The PDK used here is IHP SG13G2 with a modified .lib file: the timing, capacitance and power values were changed, while the .lef, .gds and wire RC files are unchanged. All results below are for the modified .lib, and differ from what the original PDK gives.

--- config.mk ---
export PLATFORM = ihp-sg13g2
export DESIGN_NAME = inst_fetch
export DESIGN_NICKNAME = d
export VERILOG_FILES = /design/src/rtl/inst_fetch.sv
export SDC_FILE = /design/constraint.sdc
export NUM_CORES = 1
export LEC_CHECK = 0
export ABC_CLOCK_PERIOD_IN_PS = 1800
export BUFFER_PORTS_ARGS = -buffer_cell sg13g2_buf_2
export CAP_MARGIN = 30
export CORE_ASPECT_RATIO = 0.8
export CORE_MARGIN = 24
export CORE_UTILIZATION = 45
export CTS_CLUSTER_SIZE = 4
export DETAILED_ROUTE_END_ITERATION = 7
export LIB_FILES = /design/modified/sg13g2_stdcell_typ_1p20V_25C.lib
export PLACE_DENSITY = 0.78
export SYNTH_ARGS = -nofsm -noshare
export SYNTH_HDL_FRONTEND = slang
export SYNTH_SLANG_ARGS = --single-unit
--- constraint.sdc ---
create_clock -name clk -period 1.8 [get_ports clk]
set_clock_uncertainty 0.05 [all_clocks]
set_input_delay 0.18 -clock clk [delete_from_list [all_inputs] [get_ports clk]]
set_output_delay 0.18 -clock clk [all_outputs]
set_load 0.03 [all_outputs]
--- src/rtl/inst_fetch.sv ---
// -----------------------------------------------------------------------------
// inst_fetch
//
// Fetch-side initiator for the instruction memory. It owns the PC, issues
// word-addressed requests, and captures returned instructions into a
// one-entry output register that decode drains with a ready/valid handshake.
// It also applies PC redirects from branch/jump resolution and watches for
// requests the memory never answers.
//
// Parameters:
//   RESET_PC : byte PC loaded on reset (4-byte aligned)
//   TIMEOUT  : unanswered requesting cycles before the error state (0 = off)
//   CNT_W    : timeout counter width, 2**CNT_W > TIMEOUT
//
// Ports:
//   clk              in   rising-edge clock
//   rst              in   asynchronous reset, active LOW
//   fetch_req        out  request to instruction memory
//   fetch_addr       out  word address {2'b00, pc[31:2]}
//   request_data     in   instruction returned by memory
//   fetch_data_valid in   request_data is valid for fetch_addr
//   inst             out  captured instruction for decode
//   inst_pc          out  byte PC of inst
//   inst_valid       out  inst/inst_pc valid
//   inst_ready       in   decode accepts inst this cycle
//   redirect         in   load redirect_pc and flush
//   redirect_pc      in   redirect byte target
//   pc               out  current fetch PC (byte address)
//   fetch_err        out  sticky error (timeout or misaligned redirect)
// -----------------------------------------------------------------------------
module inst_fetch #(
    parameter logic [31:0] RESET_PC = 32'h0000_0000,
    parameter int unsigned TIMEOUT  = 16,
    parameter int unsigned CNT_W    = 8
) (
    input  logic        clk,
    input  logic        rst,
    output logic        fetch_req,
    output logic [31:0] fetch_addr,
    input  logic [31:0] request_data,
    input  logic        fetch_data_valid,
    output logic [31:0] inst,
    output logic [31:0] inst_pc,
    output logic        inst_valid,
    input  logic        inst_ready,
    input  logic        redirect,
    input  logic [31:0] redirect_pc,
    output logic [31:0] pc,
    output logic        fetch_err
);

    typedef enum logic [1:0] {
        S_IDLE  = 2'd0,
        S_FETCH = 2'd1,
        S_ERR   = 2'd2
    } state_t;

    localparam logic [CNT_W-1:0] TIMEOUT_CNT = CNT_W'(TIMEOUT);
    localparam bit               TIMEOUT_EN  = (TIMEOUT != 0);

    state_t             state_reg,      state_next;
    logic [31:0]        pc_reg,         pc_next;
    logic [31:0]        inst_reg,       inst_next;
    logic [31:0]        inst_pc_reg,    inst_pc_next;
    logic               inst_valid_reg, inst_valid_next;
    logic [CNT_W-1:0]   cnt_reg,        cnt_next;
    logic [CNT_W-1:0]   cnt_inc;

    // A request goes out only when the output slot is free or being drained
    // this cycle, so a stalled decode never has data dropped on the floor.
    assign fetch_req  = (state_reg == S_FETCH) && (!inst_valid_reg || inst_ready);
    assign fetch_addr = {2'b00, pc_reg[31:2]};
    assign pc         = pc_reg;
    assign inst       = inst_reg;
    assign inst_pc    = inst_pc_reg;
    assign inst_valid = inst_valid_reg;
    assign fetch_err  = (state_reg == S_ERR);

    assign cnt_inc    = cnt_reg + CNT_W'(1);

    always_comb begin
        state_next      = state_reg;
        pc_next         = pc_reg;
        inst_next       = inst_reg;
        inst_pc_next    = inst_pc_reg;
        inst_valid_next = inst_valid_reg;
        cnt_next        = cnt_reg;

        if (state_reg != S_ERR && redirect) begin
            // Redirect beats everything, including a same-cycle response and
            // a timeout expiring on this edge: the in-flight fetch is dead.
            inst_valid_next = 1'b0;
            cnt_next        = '0;
            if (redirect_pc[1:0] != 2'b00) begin
                state_next = S_ERR;
            end else begin
                pc_next    = redirect_pc;
                state_next = S_FETCH;
            end
        end else begin
            case (state_reg)
                S_IDLE: begin
                    state_next = S_FETCH;
                end
                S_FETCH: begin
                    if (fetch_req && fetch_data_valid) begin
                        // Capture wins over a same-cycle consume: the slot is
                        // simply refilled with the new instruction.
                        inst_next       = request_data;
                        inst_pc_next    = pc_reg;
                        inst_valid_next = 1'b1;
                        pc_next         = pc_reg + 32'd4;
                        cnt_next        = '0;
                    end else begin
                        if (inst_valid_reg && inst_ready) begin
                            inst_valid_next = 1'b0;
                        end
                        if (fetch_req) begin
                            cnt_next = cnt_inc;
                            if (TIMEOUT_EN && cnt_inc == TIMEOUT_CNT) begin
                                state_next      = S_ERR;
                                inst_valid_next = 1'b0;
                            end
                        end
                    end
                end
                S_ERR: begin
                    inst_valid_next = 1'b0;
                end
                default: begin
                    state_next      = S_ERR;
                    inst_valid_next = 1'b0;
                end
            endcase
        end
    end

    always_ff @(posedge clk or negedge rst) begin
        if (!rst) begin
            state_reg      <= S_IDLE;
            pc_reg         <= RESET_PC;
            inst_reg       <= '0;
            inst_pc_reg    <= '0;
            inst_valid_reg <= 1'b0;
            cnt_reg        <= '0;
        end else begin
            state_reg      <= state_next;
            pc_reg         <= pc_next;
            inst_reg       <= inst_next;
            inst_pc_reg    <= inst_pc_next;
            inst_valid_reg <= inst_valid_next;
            cnt_reg        <= cnt_next;
        end
    end

endmodule

--- ihp-sg13g2_excerpts/config.mk ---
# Excerpt of ihp-sg13g2/config.mk
# A value set with ?= is a default, which the design's own settings replace.
export DONT_USE_CELLS += \
sg13g2_lgcp_1 \
sg13g2_sighold \
sg13g2_slgcp_1 \
sg13g2_dfrbp_2
export MIN_ROUTING_LAYER    ?= Metal2
export MAX_ROUTING_LAYER    ?= Metal5
--- ihp-sg13g2_excerpts/tech.lef ---
# Excerpt of ihp-sg13g2/lef/sg13g2_tech.lef
LAYER Metal2
  TYPE ROUTING ;
  DIRECTION VERTICAL ;
  PITCH 0.48 ;
  WIDTH 0.20 ;
END Metal2
LAYER Metal3
  TYPE ROUTING ;
  DIRECTION HORIZONTAL ;
  PITCH 0.42 ;
  WIDTH 0.20 ;
END Metal3
LAYER Metal4
  TYPE ROUTING ;
  DIRECTION VERTICAL ;
  PITCH 0.48 ;
  WIDTH 0.20 ;
END Metal4
LAYER Metal5
  TYPE ROUTING ;
  DIRECTION HORIZONTAL ;
  PITCH 0.42 ;
  WIDTH 0.20 ;
END Metal5
# Excerpt of ihp-sg13g2/lef/sg13g2_stdcell.lef
SITE CoreSite
  CLASS CORE ;
  SIZE 0.48 BY 3.78 ;
END CoreSite
--- ihp-sg13g2_excerpts/setRC.tcl ---
# Excerpt of ihp-sg13g2/setRC.tcl
# kohm/um and pF/um, for estimates until the routed wires are extracted.
set_layer_rc -layer Metal2 -resistance 2.53519E-03 -capacitance 1.69121E-04
set_layer_rc -layer Metal3 -resistance 1.54329E-03 -capacitance 1.82832E-04
set_layer_rc -layer Metal4 -resistance 6.31424E-04 -capacitance 1.66454E-04
set_layer_rc -layer Metal5 -resistance 6.84051E-04 -capacitance 8.57431E-05
set_wire_rc -signal -resistance 2.07259E-03 -capacitance 1.73072E-04
set_wire_rc -clock -resistance 2.48603E-03 -capacitance 1.44812E-04
--- ihp-sg13g2_excerpts/modified/cells.lib ---
/* modified .lib (not the original values) */
/* An excerpt, not the whole library; the values are the modified ones that the flow read. Cells:
   for some kinds of gate, the type with the most instances after synthesis of run 1. It also covers
   part of the worst setup path after synthesis of run 1. Delay tables are given for some arcs of
   that path, cut to the rows and columns near its slews and loads. Where several tables fit an
   arc's edges, the slowest sets its delay; tables that set no delay on this path are left out. The
   other tables are samples, cut to their first index points. Everything else is left out. */
/* /design/modified/sg13g2_stdcell_typ_1p20V_25C.lib (modified) */
library (sg13g2_stdcell_typ_1p20V_25C) {
  delay_model : table_lookup;
  capacitive_load_unit (1,pf);
  leakage_power_unit : "1pW";
  time_unit : "1ns";
  voltage_unit : "1V";
  input_threshold_pct_fall : 50;
  input_threshold_pct_rise : 50;
  nom_voltage : 1.2;
  output_threshold_pct_fall : 50;
  output_threshold_pct_rise : 50;
  slew_lower_threshold_pct_fall : 20;
  slew_lower_threshold_pct_rise : 20;
  slew_upper_threshold_pct_fall : 80;
  slew_upper_threshold_pct_rise : 80;
  power_lut_template (POWER_7x7ds1) {
    variable_1 : input_transition_time;
    variable_2 : total_output_net_capacitance;
  }
  lu_table_template (TIMING_DELAY_7x7ds1) {
    variable_1 : input_net_transition;
    variable_2 : total_output_net_capacitance;
  }
  power_lut_template (passive_POWER_7x1ds1) {
    variable_1 : input_transition_time;
  }
  cell (sg13g2_a21oi_1) {
    area : 9.072;
    cell_leakage_power : 249.56;
    pin (Y) {
      direction : "output";
      function : "!((A1*A2)+B1)";
    }
    pin (A1) {
      direction : "input";
      capacitance : 0.0036167;
    }
    pin (A2) {
      direction : "input";
      capacitance : 0.00365939;
    }
    pin (B1) {
      direction : "input";
      capacitance : 0.00345395;
    }
  }
  cell (sg13g2_a221oi_1) {
    area : 14.5152;
    pin (Y) {
      direction : "output";
      function : "!((A1*A2)+(B1*B2)+C1)";
      timing () {
        related_pin : "B2";
        timing_sense : negative_unate;
        timing_type : combinational;
        when : "(A1 * !A2 * B1 * !C1)";
        cell_rise (TIMING_DELAY_7x7ds1) {
          index_1 ("0.0966, 0.174");
          index_2 ("0.001, 0.0234");
          values ( \
            "0.14308, 0.354469", \
            "0.165363, 0.382558" \
          );
        }
      }
    }
    pin (A1) {
      direction : "input";
      capacitance : 0.00355986;
    }
    pin (A2) {
      direction : "input";
      capacitance : 0.00360296;
    }
    pin (B1) {
      direction : "input";
      capacitance : 0.00350944;
    }
    pin (B2) {
      direction : "input";
      capacitance : 0.00362471;
    }
    pin (C1) {
      direction : "input";
      capacitance : 0.00342708;
    }
  }
  cell (sg13g2_and2_1) {
    area : 9.072;
    cell_leakage_power : 165.132;
    pin (X) {
      direction : "output";
      function : "(A*B)";
    }
    pin (A) {
      direction : "input";
      capacitance : 0.00259341;
    }
    pin (B) {
      direction : "input";
      capacitance : 0.00258684;
    }
  }
  cell (sg13g2_and4_1) {
    area : 14.5152;
    pin (X) {
      direction : "output";
      function : "(A*B*C*D)";
      timing () {
        related_pin : "C";
        timing_sense : positive_unate;
        timing_type : combinational;
        cell_rise (TIMING_DELAY_7x7ds1) {
          index_1 ("0.174, 0.3294");
          index_2 ("0.001, 0.0234, 0.039");
          values ( \
            "0.196695, 0.286426, 0.334722", \
            "0.232703, 0.325781, 0.374451" \
          );
        }
      }
    }
    pin (A) {
      direction : "input";
      capacitance : 0.00241717;
    }
    pin (B) {
      direction : "input";
      capacitance : 0.00254571;
    }
    pin (C) {
      direction : "input";
      capacitance : 0.00254101;
    }
    pin (D) {
      direction : "input";
      capacitance : 0.00254913;
    }
  }
  cell (sg13g2_buf_1) {
    area : 7.2576;
    cell_leakage_power : 182.023;
    pin (X) {
      direction : "output";
      function : "A";
    }
    pin (A) {
      direction : "input";
      capacitance : 0.00258026;
    }
  }
  cell (sg13g2_buf_8) {
    area : 23.5872;
    pin (X) {
      direction : "output";
      function : "A";
      timing () {
        related_pin : "A";
        timing_sense : positive_unate;
        timing_type : combinational;
        cell_rise (TIMING_DELAY_7x7ds1) {
          index_1 ("0.0186, 0.0966");
          index_2 ("0.001, 0.1872");
          values ( \
            "0.0586639, 0.135147", \
            "0.0983624, 0.17608" \
          );
        }
      }
    }
    pin (A) {
      direction : "input";
      capacitance : 0.00976499;
    }
  }
  cell (sg13g2_dfrbpq_1) {
    area : 48.9888;
    cell_leakage_power : 581.988;
    pin (Q) {
      direction : "output";
      function : "IQ";
      timing () {
        related_pin : "CLK";
        timing_sense : non_unate;
        timing_type : rising_edge;
        cell_rise (TIMING_DELAY_7x7ds1) {
          index_1 ("0.0186, 0.0966");
          index_2 ("0.039, 0.0648");
          values ( \
            "0.362875, 0.461337", \
            "0.415294, 0.513265" \
          );
        }
      }
    }
    pin (CLK) {
      direction : "input";
      capacitance : 0.00235423;
      internal_power () {
        rise_power (passive_POWER_7x1ds1) {
          index_1 ("0.0186, 0.0966");
          values ( \
            "0.00684902, 0.00660951" \
          );
        }
      }
    }
    pin (D) {
      direction : "input";
      capacitance : 0.00120668;
    }
    pin (RESET_B) {
      direction : "input";
      capacitance : 0.00432366;
    }
    ff (IQ,IQN) {
      clear : "RESET_B'";
      clocked_on : "CLK";
      next_state : "D";
    }
  }
  cell (sg13g2_inv_1) {
    area : 5.4432;
    cell_leakage_power : 120.336;
    pin (Y) {
      direction : "output";
      function : "!(A)";
      timing () {
        related_pin : "A";
        timing_sense : negative_unate;
        timing_type : combinational;
        cell_rise (TIMING_DELAY_7x7ds1) {
          index_1 ("0.0186, 0.0966");
          index_2 ("0.001, 0.0234, 0.039");
          values ( \
            "0.0178913, 0.0738603, 0.111479", \
            "0.0346551, 0.11082, 0.149938" \
          );
        }
      }
    }
    pin (A) {
      direction : "input";
      capacitance : 0.00266673;
    }
  }
  cell (sg13g2_mux2_1) {
    area : 18.144;
    cell_leakage_power : 497.605;
    pin (X) {
      direction : "output";
      function : "(!S*A0)+(S*A1)";
      timing () {
        related_pin : "A0";
        timing_sense : positive_unate;
        timing_type : combinational;
        cell_rise (TIMING_DELAY_7x7ds1) {
          index_1 ("0.0186, 0.0966");
          index_2 ("0.001, 0.0234");
          values ( \
            "0.0676534, 0.128128", \
            "0.0980647, 0.158824" \
          );
        }
      }
      internal_power () {
        related_pin : "S";
        rise_power (POWER_7x7ds1) {
          index_1 ("0.0186, 0.0966");
          index_2 ("0.001, 0.0234");
          values ( \
            "0.00680758, 0.00709303", \
            "0.00673907, 0.00701005" \
          );
        }
      }
    }
    pin (A0) {
      direction : "input";
      capacitance : 0.00311422;
    }
    pin (A1) {
      direction : "input";
      capacitance : 0.00323076;
    }
    pin (S) {
      direction : "input";
      capacitance : 0.00565635;
    }
  }
  cell (sg13g2_nand2_1) {
    area : 7.2576;
    cell_leakage_power : 98.3072;
    pin (Y) {
      direction : "output";
      function : "!(A*B)";
    }
    pin (A) {
      direction : "input";
      capacitance : 0.00285707;
    }
    pin (B) {
      direction : "input";
      capacitance : 0.00294834;
    }
  }
  cell (sg13g2_nand3_1) {
    area : 9.072;
    pin (Y) {
      direction : "output";
      function : "!(A*B*C)";
      timing () {
        related_pin : "C";
        timing_sense : negative_unate;
        timing_type : combinational;
        cell_fall (TIMING_DELAY_7x7ds1) {
          index_1 ("0.0186, 0.0966, 0.174");
          index_2 ("0.001, 0.0234, 0.039");
          values ( \
            "0.0702959, 0.236791, 0.351095", \
            "0.101958, 0.275228, 0.390145", \
            "0.122863, 0.307725, 0.424156" \
          );
        }
      }
    }
    pin (A) {
      direction : "input";
      capacitance : 0.00285097;
    }
    pin (B) {
      direction : "input";
      capacitance : 0.0029794;
    }
    pin (C) {
      direction : "input";
      capacitance : 0.00294938;
    }
  }
  cell (sg13g2_nor2_1) {
    area : 7.2576;
    cell_leakage_power : 166.676;
    pin (Y) {
      direction : "output";
      function : "!(A+B)";
    }
    pin (A) {
      direction : "input";
      capacitance : 0.003588;
    }
    pin (B) {
      direction : "input";
      capacitance : 0.00344449;
    }
  }
  cell (sg13g2_nor3_2) {
    area : 16.3296;
    pin (Y) {
      direction : "output";
      function : "!(A+B+C)";
      timing () {
        related_pin : "A";
        timing_sense : negative_unate;
        timing_type : combinational;
        cell_rise (TIMING_DELAY_7x7ds1) {
          index_1 ("0.0186, 0.0966");
          index_2 ("0.001, 0.0468");
          values ( \
            "0.0775006, 0.304709", \
            "0.105328, 0.335077" \
          );
        }
      }
    }
    pin (A) {
      direction : "input";
      capacitance : 0.00679643;
    }
    pin (B) {
      direction : "input";
      capacitance : 0.00678712;
    }
    pin (C) {
      direction : "input";
      capacitance : 0.00657478;
    }
  }
  cell (sg13g2_o21ai_1) {
    area : 9.072;
    cell_leakage_power : 248.214;
    pin (Y) {
      direction : "output";
      function : "!((A1+A2)*B1)";
      timing () {
        related_pin : "A1";
        timing_sense : negative_unate;
        timing_type : combinational;
        cell_rise (TIMING_DELAY_7x7ds1) {
          index_1 ("0.0186, 0.0966");
          index_2 ("0.001, 0.0234, 0.039");
          values ( \
            "0.0641678, 0.214682, 0.317745", \
            "0.0915344, 0.245791, 0.349125" \
          );
        }
      }
      internal_power () {
        related_pin : "B1";
        rise_power (POWER_7x7ds1) {
          index_1 ("0.0186, 0.0966");
          index_2 ("0.001, 0.0234");
          values ( \
            "0.00141543, 0.00184466", \
            "0.00128725, 0.0016474" \
          );
        }
      }
    }
    pin (A1) {
      direction : "input";
      capacitance : 0.003911;
    }
    pin (A2) {
      direction : "input";
      capacitance : 0.0038751;
    }
    pin (B1) {
      direction : "input";
      capacitance : 0.00372317;
    }
  }
  cell (sg13g2_or2_1) {
    area : 9.072;
    cell_leakage_power : 148.215;
    pin (X) {
      direction : "output";
      function : "(A+B)";
      timing () {
        related_pin : "A";
        timing_sense : positive_unate;
        timing_type : combinational;
        cell_rise (TIMING_DELAY_7x7ds1) {
          index_1 ("0.0186, 0.0966");
          index_2 ("0.001, 0.0234, 0.039");
          values ( \
            "0.0563667, 0.122341, 0.165774", \
            "0.0935304, 0.160028, 0.203514" \
          );
        }
      }
    }
    pin (A) {
      direction : "input";
      capacitance : 0.00209844;
    }
    pin (B) {
      direction : "input";
      capacitance : 0.00195255;
    }
  }
  cell (sg13g2_tielo) {
    area : 7.2576;
    cell_leakage_power : 71.7315;
    pin (L_LO) {
      direction : "output";
      function : "0";
    }
  }
}
# results with the modified .lib
# [The excerpt's cells in the synthesized netlist of run 1]
[synth_cells_by_type] cell_type="dfrbpq_1" count=107 area_um2=5241.8
[synth_cells_by_type] cell_type="buf_1" count=56 area_um2=406.4
[synth_cells_by_type] cell_type="mux2_1" count=51 area_um2=925.3
[synth_cells_by_type] cell_type="o21ai_1" count=50 area_um2=453.6
[synth_cells_by_type] cell_type="nor2_1" count=28 area_um2=203.2
[synth_cells_by_type] cell_type="nand2_1" count=27 area_um2=196.0
[synth_cells_by_type] cell_type="a21oi_1" count=26 area_um2=235.9
[synth_cells_by_type] cell_type="nand3_1" count=23 area_um2=208.7
[synth_cells_by_type] cell_type="inv_1" count=21 area_um2=114.3
[synth_cells_by_type] cell_type="and2_1" count=13 area_um2=117.9
[synth_cells_by_type] cell_type="a221oi_1" count=10 area_um2=145.2
[synth_cells_by_type] cell_type="and4_1" count=9 area_um2=130.6
[synth_cells_by_type] cell_type="nor3_2" count=3 area_um2=49.0
[synth_cells_by_type] cell_type="or2_1" count=3 area_um2=27.2
[synth_cells_by_type] cell_type="buf_8" count=1 area_um2=23.6
[synth_cells_by_type] cell_type="tielo" count=1 area_um2=7.3
[synth_cells_by_type] cell_type="types not in the excerpt (13)" count=86 area_um2=919.4
[synth_cells_by_type] cell_type="all cells" count=515 area_um2=9405.4

# [Slew, load and delay along the worst setup path after synthesis of run 1]
# Ideal clock, no wire load.
[synth_launch] kind="register to register" launch_clock_arrival_ns=0.0000
[synth_arcs] cell_type="dfrbpq_1" pins="CLK to Q" edges="rise to rise" input_transition_ns=0.0000 output_load_pF=0.0450 cell_delay_ns=0.3732 t_out_ns=0.3732
[synth_arcs] cell_type="and4_1" pins="C to X" edges="rise to rise" input_transition_ns=0.2596 output_load_pF=0.0099 cell_delay_ns=0.2530 t_out_ns=0.6262
[synth_arcs] cell_type="buf_8" pins="A to X" edges="rise to rise" input_transition_ns=0.0748 output_load_pF=0.0238 cell_delay_ns=0.0967 t_out_ns=0.7229
[synth_arcs] cell_type="nand4_1" pins="C to Y" edges="rise to fall" input_transition_ns=0.0293 output_load_pF=0.0109 cell_delay_ns=0.1989 t_out_ns=0.9218
[synth_arcs] cell_type="buf_4" pins="A to X" edges="fall to fall" input_transition_ns=0.2349 output_load_pF=0.0447 cell_delay_ns=0.1795 t_out_ns=1.1014
[synth_arcs] cell_type="nor3_2" pins="A to Y" edges="fall to rise" input_transition_ns=0.0581 output_load_pF=0.0092 cell_delay_ns=0.1324 t_out_ns=1.2338
[synth_arcs] cell_type="nand3_1" pins="C to Y" edges="rise to fall" input_transition_ns=0.1291 output_load_pF=0.0036 cell_delay_ns=0.1310 t_out_ns=1.3648
[synth_arcs] cell_type="a221oi_1" pins="B2 to Y" edges="fall to rise" input_transition_ns=0.1208 output_load_pF=0.0012 cell_delay_ns=0.1519 t_out_ns=1.5167
[synth_capture] arrival_time_ns=1.5167 required_ns=1.5576 path_slack_ns=0.0408

# results with the modified .lib
==> summary.md, run 1 <==
| Metric | Value |
|---|---|
| N_diodes | 0 |
| IR drop worst, VDD | roughly 17 mV |
| Drc violations | 0 |
| Synth cell count leaders | dfrbpq_1, buf_1, mux2_1, o21ai_1, nor2_1 |
| Final setup fails | 0 |
| Area leader, netlist | dfrbpq_1 |
| Max-Cap Viols | 0 |
| Leakage | about 750 nW |
| Required time of the critical path | 1.57 ns |
| CTS tree | built |
| Crit path kind | register to primary output |
| Area Growth Syn to Fin | 36.0% |
| Clk sink count | 107 |
| Placed cell count | 740 |
| FP Rows | 33 |
| Avg Cell Area, Syn | 18.3 um^2 |
| DR pass1 iterations | 4 |
| CTS clk-pin slew, worst paths | 0.03 ns |
| Metal4 Use GR | 0.0239% |
| Placed Area | 11400 um^2 |
| Pwr dens | around 340 nW/um^2 |
| First-pass GRT wire length | between 30 and 40 mm |
| WP data arrival | 1.48 ns |
| Die area | 37200 um^2 |
| Measured slew at the worst slew-check pin | 0.262 ns |
| RSZ-0062 raised after global routing | no |
| Die H | 177 um |
| Synth Register Bits | between 100 and 150 |
| Final worst slack | 0.0931 ns |
| Die width | around 210 um |
| Max-slew violations | 0 |
| Non-filler instance count after layout | 798 |
| Final Wtd Congestion | around 0.62 |
| Cells after synthesis | between 500 and 600 |
| Crit-path max FO | 6 |
| Largest net degree at the start of global routing | 17 |
| CTS root buf | buf_8 |
| Startpoint Class | register |
| Setup crit end kind | primary output |
| Post-place setup slack | 0.118 ns |
| TritonCTS buffer count | 17 |
| Sequential cell area fraction in the yosys report | roughly 56% |
| Final WL | 26.2 mm |
| Failing checks | max-fanout violations |
| GRT Total Usage | a little under a tenth |
| Final core area utilization | a little under two thirds |
| Synth top area share | 55.7% |
| Cell area after synthesis | 9410 um^2 |
| Internal power | 3.31 mW |
| Share of layout cells above drive strength 1 | 29.7% |
| Post-route setup TNS | 0 ns |
| Vias in the first global route | 5113 |
| Metal3 usage | between 10% and 20% |
| I/O Buffers | 197 |
| Metal2 global-route usage | 23.0% |
| Final Cell Area | 12800 um^2 |
| Nets | 864 |
| Seq pwr share | 47.9% |
| Switching Fraction | 24.4% |
| DR iter-0 viols | 330 |
| Run status | complete, but fails checks |
| Tap cells | 0 |
| Yosys warnings | 1 |
| Fin crit share | between 90% and 100% |
| Top cells by area, synth | dfrbpq_1, mux2_1, o21ai_1, buf_1, a21oi_1 |
| Starting density of the core | 46.8% |
| Initial antenna violation count | 0 |
| Detail Placement HPWL | approximately 20 mm |
| DR vias/cell | between 6 and 7 |
| Clock period minus worst slack | ~1.7 ns |
| Gate power share | about an eighth |
| Global route total overflow | 0 |
| Post-route ant nets | 0 |
| Fmax | approximately 0.6 GHz |
| Slew Limit Headroom | 89.5% |
| Core ar. | 20100 um^2 |
| Post-synth top flop | dfrbpq_1 |
| Grt peak-use layer | Metal2 |
| Count leader, synth | dfrbpq_1 |
| Io pins | 200 |
| Post-synthesis cell type count | 29 |
| Clk pwr share | 40.1% |
| Worst-Skew Late Latency | between 0.3 and 0.4 ns |
| Clk buf depth | 2 |
| Fin. Hold Viols | 0 |
| Hold Path Class | primary input to register |
| Routed WL per cell | 32.8 um |
| Switch Pwr | 1.07 mW |
| Via Count | 4969 |
| Max-fanout violation count | 1 |
| Htree depth | 4 |
cell usage in the layout (no fill, tap or decap), drive strengths merged:
cell type and count:
and2 13, and4 9, dfrbpq 107, nand3 23, a21o 7, and3 7, a21oi 26, a221oi 10
inv 21, buf 316, nand4 10, tielo 2, o21ai 50, nor3 13, mux2 51, a22oi 12
nor2 28, nand2 29, nor2b 5, nand2b 10, nor4 9, dlygate4sd3 35, or2 3, nand3b 2
timing repair:
item | 4_1_cts | 5_1_grt
endpoints found under the setup margin | 0 | 17
hold buffers | 35 | 0
setup buffers | 0 | 1
hold endpoints to repair | 35 | 0
resized for setup | 0 | 4
stage by stage:
step	hold slack, ns	total power, mW
floorplan	0.253	2.37
global placement	0.310	2.59
detailed placement	0.312	2.60
CTS	0.000499	4.41
global route	0.0278	4.55
finish	0.0220	4.39
worst max-delay path, cell delays in order (launching register included):
cell and delay, ns:
dfrbpq_1 0.31, nor2b_1 0.17, nand2_1 0.15, buf_2 0.16
inv_1 0.05, buf_1 0.15, buf_2 0.16
layer usage:
metal	up-vias	routed length (um)
Metal2	2386	13600
Metal4	0	773
Metal5	-	0
Metal1	2439	-
Metal3	144	11800
power groups by stage:
stage / combinational [mW] / clock, mW / sequential, mW
floorplan: 0.151 / 0 / 2.22
global placement: 0.473 / 0 / 2.11
detailed placement: 0.483 / 0 / 2.12
CTS: 0.524 / 1.78 / 2.10
global route: 0.566 / 1.87 / 2.11
finish: 0.527 / 1.76 / 2.10
path summary, 6_finish.rpt:
path,start,to,slack [ns],cells past startpoint
hold reg to reg,inst_pc[16]$_DFFE_PN0P_,inst_pc[16]$_DFFE_PN0P_,0.32,2
setup / recovery,state_reg[0]$_DFFE_PN0P_,fetch_req,0.09,6
min in group asynchronous,rst,pc[11]$_DFFE_PN0P_,0.19,2
max in group asynchronous,rst,pc[25]$_DFFE_PN0P_,1.06,3
hold / removal,redirect,state_reg[0]$_DFFE_PN0P_,0.02,2
setup reg to reg,state_reg[0]$_DFFE_PN0P_,pc[10]$_DFFE_PN0P_,0.13,7
final cells by class:
| cell class | count | area, um^2 |
|---|---|---|
| multi-input combinational | 317 | 3510 |
| timing repair buffer | 329 | 3130 |
| tie | 2 | 14.5 |
| sequential | 107 | 5240 |
| clock buffer | 22 | 786 |
| fill | 979 | 7330 |
| inverter | 21 | 114 |
cell families (layout without fill, tap and decap cells):
family / after synthesis / count (layout) / share of synthesized area (%)
AOI/OAI and AO/OA: 105 / 105 / 11.2
and+or+nand+nor: 161 / 161 / 16.1
muxes: 51 / 51 / 9.84
buffers and inverters: 90 / 372 / 7.06
DFF: 107 / 107 / 55.7
other: 1 / 2 / 0.0772
Note: power is estimated with default switching activity, not from simulation.
==> inputs of run 2 (changes only) <==
Settings changed: CORE_UTILIZATION 45 to 30, PLACE_DENSITY 0.78 to 0.57.
# results with the modified .lib
==> summary.md, run 2 (synthesis results as in run 1) <==
| Metric | Value |
|---|---|
| Run status | complete, but fails checks |
| Failing checks | max-fanout violations |
| Max-Cap Viols | 0 (unchanged) |
| Slowest-stage cell, CP | dfrbpq_1 |
| Final Wtd Congestion | 0.586 (-5.7%) |
| Worst-Skew Late Latency | 0.34 ns (about the same) |
| Starting density of the core | 30.7% (-16 points) |
| Tap cells | 0 (unchanged) |
| Fin crit share | 92.1% (-2.7 points) |
| Pwr dens | 346 nW/um^2 (+0.82%) |
| R2R setup slack | 0.14 ns (about the same) |
| First-pass GRT wire length | 38.1 mm (-1.2%) |
| Tot Pwr | 4.41 mW (+0.48%) |
| Leakage | 1550 nW (+110%) |
| Core ar. | 30600 um^2 (+52%) |
| I/O Buffers | 197 (unchanged) |
| Capture point of the worst reg-to-reg path | pc[12]$_DFFE_PN0P_ |
| Routed WL per cell | 33.0 um (+0.55%) |
| Crit-path max FO | 8 (+2) |
| Area Growth Syn to Fin | 35.5% |
| Initial antenna violation count | 0 (unchanged) |
| Max-slew violations | 0 (unchanged) |
| Buf/Inv on CP | 2 (-2) |
| Slew Limit Headroom | 89.0% (-0.57 points) |
| Fin. Hold Viols | 0 (unchanged) |
| CP Depth | 7 (+1) |
| CP max stage delay | 0.31 ns (about the same) |
| Largest net degree at the start of global routing | 17 (unchanged) |
| Io pins | 200 (unchanged) |
| N_diodes | 0 (unchanged) |
| Required time of the critical path | 1.91 ns (+0.34 ns) |
| Worst-case reg-to-reg path depth | 7 (unchanged) |
| Clock period minus worst slack | 1.66 ns (-0.0488 ns) |
| Final WL | 26.2 mm (about the same) |
| Crit path kind | register to register |
| Post-route setup TNS | 0 ns (unchanged) |
| DR vias/cell | 5.97 (-4.1%) |
| Post-route ant nets | 0 (unchanged) |
| Htree depth | 4 (unchanged) |
| Most frequent cells in the layout | buf_2, dfrbpq_1, buf_1 |
| Launch point of the worst path | state_reg[0]$_DFFE_PN0P_ |
| Worst hold stages | 3 (+1) |
| Nets | 860 (-0.46%) |
| Detail Placement HPWL | 20.9 mm (+3.8%) |
| Critical-path cell list | nand2b_1 > nand3_1 > nand2_2 > buf_1 > buf_2 > o21ai_1 > a22oi_1 |
| TritonCTS buffer count | 17 (unchanged) |
| Delay-heaviest family, CP | simple AND/OR/NAND/NOR gates |
| FP Rows | 41 (+24%) |
| Final setup fails | 0 (unchanged) |
| Die area | 50800 um^2 (+37%) |
| Max-fanout violation count | 1 (unchanged) |
| Measured slew at the worst slew-check pin | 0.276 ns (+0.0143 ns) |
| Global route total overflow | 0 (unchanged) |
| RR Startpoint | state_reg[0]$_DFFE_PN0P_ |
| Startpoint Class | register |
| Die H | 206 um (+16%) |
| Setup crit end kind | register |
| Vias in the first global route | 5042 (-1.4%) |
| Final Cell Area | 12700 um^2 (-0.34%) |
| Clk buf depth | 2 (unchanged) |
| Commonest non-fill, non-tap cell in the layout | buf_2 |
| Die width | 246 um (+17%) |
| IR drop worst, VDD | 4.59 mV (-74%) |
| CTS clk-pin slew, worst paths | 0.03 ns (about the same) |
| CTS root buf | buf_8 |
| DR iter-0 viols | 196 (-41%) |
| Clk sink count | 107 (unchanged) |
| CTS tree | built |
| Final hold slack | 0.00531 ns (-0.0167 ns) |
| Share of layout cells above drive strength 1 | 30.2% (+0.53 points) |
| Placed Area | 11400 um^2 (-0.46%) |
| WP data arrival | 1.77 ns (+0.29 ns) |
| Crit path to | pc[12]$_DFFE_PN0P_ |
| Hold Path Class | primary input to register |
| Fill cell count | 1870 (+91%) |
| Via Count | 4741 (-4.6%) |
| Fmax | 0.603 GHz (+2.9%) |
| DR pass1 iterations | 5 (+1) |
| GRT Total Usage | 6.72% (-2.5 points) |
| Drc violations | 0 (unchanged) |
run 2: cell count changes in the layout (fill, tap and decap cells not counted):
cell / before / now
buf_1: 88 / 81
buf_2: 207 / 212
nand2b_1: 8 / 10
nand2b_2: 2 / 0
buf_4: 2 / 1
dlygate4sd3_1: 35 / 34
nand2_1: 26 / 25
nand2_2: 3 / 4
run 2: where the power goes:
group | internal [mW] | switching (mW)
logic | 0.180 | 0.338
registers | 2.05 | 0.0495
clock network | 1.08 | 0.704
total | 3.31 | 1.09
run 2: worst register-to-register path: stages, from the launching register on:
cell and delay (ns):
dfrbpq_1 0.31, nand2b_1 0.21, nand3_1 0.24, nand2_2 0.15
buf_1 0.19, buf_2 0.18, o21ai_1 0.07, a22oi_1 0.09
run 2: metrics by stage:
stage,std cells,worst slack [ns],util (%)
floorplan,516,0.0408,-
global placement,734,0.158,37.1
detailed placement,734,0.103,37.1
CTS,790,0.0900,41.4
global route,794,-0.000254,41.6
finish,794,0.142,41.6
run 2: repair_timing:
| action | 4_1_cts | 5_1_grt |
|---|---|---|
| hold endpoints to repair | 34 | 0 |
| hold buffers | 34 | 0 |
| gates resized for setup | 0 | 5 |
| endpoints found under the setup margin | 0 | 14 |
| setup buffers | 0 | 4 |
run 2: worst min-delay path by stage:
stage | start | end | slack, ns
detailed placement | inst_pc[18]$_DFFE_PN0P_ | inst_pc[18]$_DFFE_PN0P_ | 0.31
global route | redirect_pc[22] | pc[22]$_DFFE_PN0P_ | 0.005
floorplan | redirect_pc[29] | pc[29]$_DFFE_PN0P_ | 0.25
CTS | redirect_pc[22] | pc[22]$_DFFE_PN0P_ | 0.0008
finish | redirect_pc[22] | pc[22]$_DFFE_PN0P_ | 0.005
global placement | inst_pc[18]$_DFFE_PN0P_ | inst_pc[18]$_DFFE_PN0P_ | 0.31
run 2: layer usage:
| metal | vias up | part of all wire (%) | wire [um] | GRT usage, % |
|---|---|---|---|---|
| Metal1 | 2422 | - | - | - |
| Metal2 | 2210 | 50 | 13000 | 15.4 |
| Metal3 | 105 | 48 | 12700 | 11.9 |
| Metal4 | 4 | 1.8 | 482 | 0.00863 |
| Metal5 | - | 0.046 | 12 | 0 |
run 2: area by class of cell:
| type | instances | area [um^2] | area share [%] |
|---|---|---|---|
| Timing Repair Buffer | 325 | 3090 | 24.3 |
| Inverter | 21 | 114 | 0.897 |
| Sequential cell | 107 | 5240 | 41.1 |
| Tie cell | 2 | 14.5 | 0.114 |
| Clock buffer | 22 | 786 | 6.16 |
| Multi-Input combinational cell | 317 | 3500 | 27.5 |
==> inputs of run 3 (changes only) <==
Settings changed: PLACE_DENSITY 0.57 to not set.
# results with the modified .lib
==> summary.md, run 3 (synthesis results as in run 1) <==
| Metric | Value |
|---|---|
| Leakage | 1540 nW (-0.77%) |
| Launch point of the worst path | inst_valid$_DFFE_PN0P_ |
| Most frequent cells in the layout | buf_2, dfrbpq_1, buf_1 |
| Switching Fraction | 24.6% (-0.13 points) |
| Clock period minus worst slack | 1.69 ns (+0.0364 ns) |
| Tot Pwr | 4.40 mW (-0.20%) |
| Initial antenna violation count | 0 (unchanged) |
| Slew Limit Headroom | 87.5% (-1.5 points) |
| R2R setup slack | 0.11 ns (-0.04 ns) |
| CTS root buf | buf_8 |
| Share of layout cells above drive strength 1 | 29.6% (-0.64 points) |
| CTS clk-pin slew, worst paths | 0.03 ns (about the same) |
| Clk buf depth | 2 (unchanged) |
| Post-route ant nets | 0 (unchanged) |
| Max-Cap Viols | 0 (unchanged) |
| Global route total overflow | 0 (unchanged) |
| Internal power | 3.31 mW (about the same) |
| Htree depth | 4 (unchanged) |
| Setup crit end kind | register |
| DR pass1 iterations | 4 (-1) |
| Largest net degree at the start of global routing | 17 (unchanged) |
| Failing checks | max-fanout violations |
| Crit-path max FO | 6 (-2) |
| Startpoint Class | register |
| DR iter-0 viols | 260 (+33%) |
| Final Cell Area | 12800 um^2 (+0.67%) |
| Buf/Inv on CP | 4 (+2) |
| Core ar. | 30600 um^2 (unchanged) |
| Required time of the critical path | 1.90 ns (about the same) |
| Post-route setup TNS | 0 ns (unchanged) |
| Commonest non-fill, non-tap cell in the layout | buf_2 |
| Detail Placement HPWL | 20.3 mm (-3.1%) |
| WP data arrival | 1.79 ns (+0.02 ns) |
| Via Count | 4615 (-2.7%) |
| Worst-case reg-to-reg path depth | 8 (+1) |
| Gate power share | 11.8% (about the same) |
| Die H | 206 um (unchanged) |
| Capture point of the worst reg-to-reg path | pc[30]$_DFFE_PN0P_ |
| Fmax | 0.590 GHz (-2.1%) |
| DR vias/cell | 5.76 (-3.5%) |
| Routed WL per cell | 32.1 um (-2.7%) |
| Fin crit share | 94.1% (+2.0 points) |
| Die area | 50800 um^2 (unchanged) |
| Max-slew violations | 0 (unchanged) |
| Final hold slack | 0.0251 ns (+0.0198 ns) |
| Drc violations | 0 (unchanged) |
| Area Growth Syn to Fin | 36.4% |
| Clk sink count | 107 (unchanged) |
| Slowest-stage cell, CP | dfrbpq_1 |
| Tap cells | 0 (unchanged) |
| CTS tree | built |
| Run status | complete, but fails checks |
| Pwr dens | 343 nW/um^2 (-0.86%) |
| Fin. Hold Viols | 0 (unchanged) |
| Most frequent CP cell | buf_1 |
| Final setup fails | 0 (unchanged) |
| Hold Path Class | primary input to register |
| Crit path kind | register to register |
| Critical-path cell list | nand2b_1 > nand3_1 > buf_4 > buf_1 > buf_1 > buf_1 > nor2_1 > a221oi_1 |
| Delay-heaviest family, CP | buffers and inverters |
| N_diodes | 0 (unchanged) |
| CP max stage delay | 0.29 ns (-0.02 ns) |
| Io pins | 200 (unchanged) |
| Seq pwr share | 47.7% (about the same) |
| GRT Total Usage | 6.63% (-0.094 points) |
| Clk pwr share | 40.5% (about the same) |
| Final Wtd Congestion | 0.599 (+2.2%) |
| Placed Area | 11400 um^2 (+0.69%) |
| IR drop worst, VDD | 14.5 mV (+220%) |
| Starting density of the core | 30.7% (unchanged) |
| Measured slew at the worst slew-check pin | 0.314 ns (+0.0375 ns) |
| RR Startpoint | inst_valid$_DFFE_PN0P_ |
| FP Rows | 41 (unchanged) |
| Switch Pwr | 1.08 mW (-0.71%) |
| I/O Buffers | 197 (unchanged) |
| Final WL | 25.7 mm (-1.8%) |
| Max-fanout violation count | 1 (unchanged) |
| CP Depth | 8 (+1) |
| Die width | 246 um (unchanged) |
| Fill cell count | 1885 (+0.80%) |
| First-pass GRT wire length | 37.6 mm (-1.4%) |
| TritonCTS buffer count | 17 (unchanged) |
| Vias in the first global route | 4937 (-2.1%) |
| Worst-Skew Late Latency | 0.33 ns (about the same) |
| Crit path to | pc[30]$_DFFE_PN0P_ |
| Nets | 867 (+0.81%) |
==> run 3: cell types whose count changed in the layout (fill, tap and decap cells not counted) <==
cell and delta:
buf_1 +9, buf_2 -5, buf_8 +2, dlygate4sd3_1 +1, nand2_1 +1, nand2_2 -1
nand2b_1 -1, nand2b_2 +1
==> run 3: worst min path at each step <==
stage,start,to,cells after the start
final,redirect_pc[21],pc[21]$_DFFE_PN0P_,3
after global routing,redirect_pc[20],pc[20]$_DFFE_PN0P_,3
after CTS,redirect_pc[20],pc[20]$_DFFE_PN0P_,3
after detailed placement,inst_pc[16]$_DFFE_PN0P_,inst_pc[16]$_DFFE_PN0P_,2
after global placement,inst_pc[21]$_DFFE_PN0P_,inst_pc[21]$_DFFE_PN0P_,2
after floorplan,redirect_pc[29],pc[29]$_DFFE_PN0P_,2
==> run 3: tightest hold or removal path: stages <==
cell	delay (ns)
buf_2	0.06
nor2_1	0.07
nor4_1	0.05
==> run 3: routing by layer <==
metal | vias up | routed length [um] | global-route usage, %
Metal1 | 2438 | - | -
Metal5 | - | 1 | 0
Metal3 | 63 | 12100 | 11.3
Metal2 | 2112 | 13200 | 15.4
Metal4 | 2 | 431 | 0.199
==> run 3: area by class of cell <==
class	instances	area (um^2)	area share, %
Clock buffer	22	786	6.12
Inverter	21	114	0.891
Multi-Input combinational cell	317	3500	27.3
Sequential cell	107	5240	40.8
Tie cell	2	14.5	0.113
Timing Repair Buffer	332	3180	24.7
==> run 3: power by group through the flow <==
stage | sequential [mW] | combinational (mW) | clock (mW)
after detailed placement | 2.12 | 0.484 | 0
after global placement | 2.12 | 0.482 | 0
final | 2.10 | 0.518 | 1.78
after global routing | 2.11 | 0.563 | 1.90
after floorplan | 2.22 | 0.151 | 0
after CTS | 2.10 | 0.526 | 1.81
==> run 3: stage by stage <==
step | instances | worst slack, ns | utilization, %
after global placement | 741 | 0.0651 | 37.3
after global routing | 801 | -0.00466 | 41.9
final | 801 | 0.106 | 41.9
after floorplan | 516 | 0.0408 | -
after detailed placement | 741 | 0.0476 | 37.3
after CTS | 798 | 0.0501 | 41.7
==> run 3: repair_timing <==
| item | in CTS | in global routing |
|---|---|---|
| setup buffers | 0 | 3 |
| gates resized for setup | 0 | 2 |
| hold buffers | 35 | 0 |
| endpoints found under the hold margin | 35 | 0 |
| setup endpoints to repair | 0 | 15 |
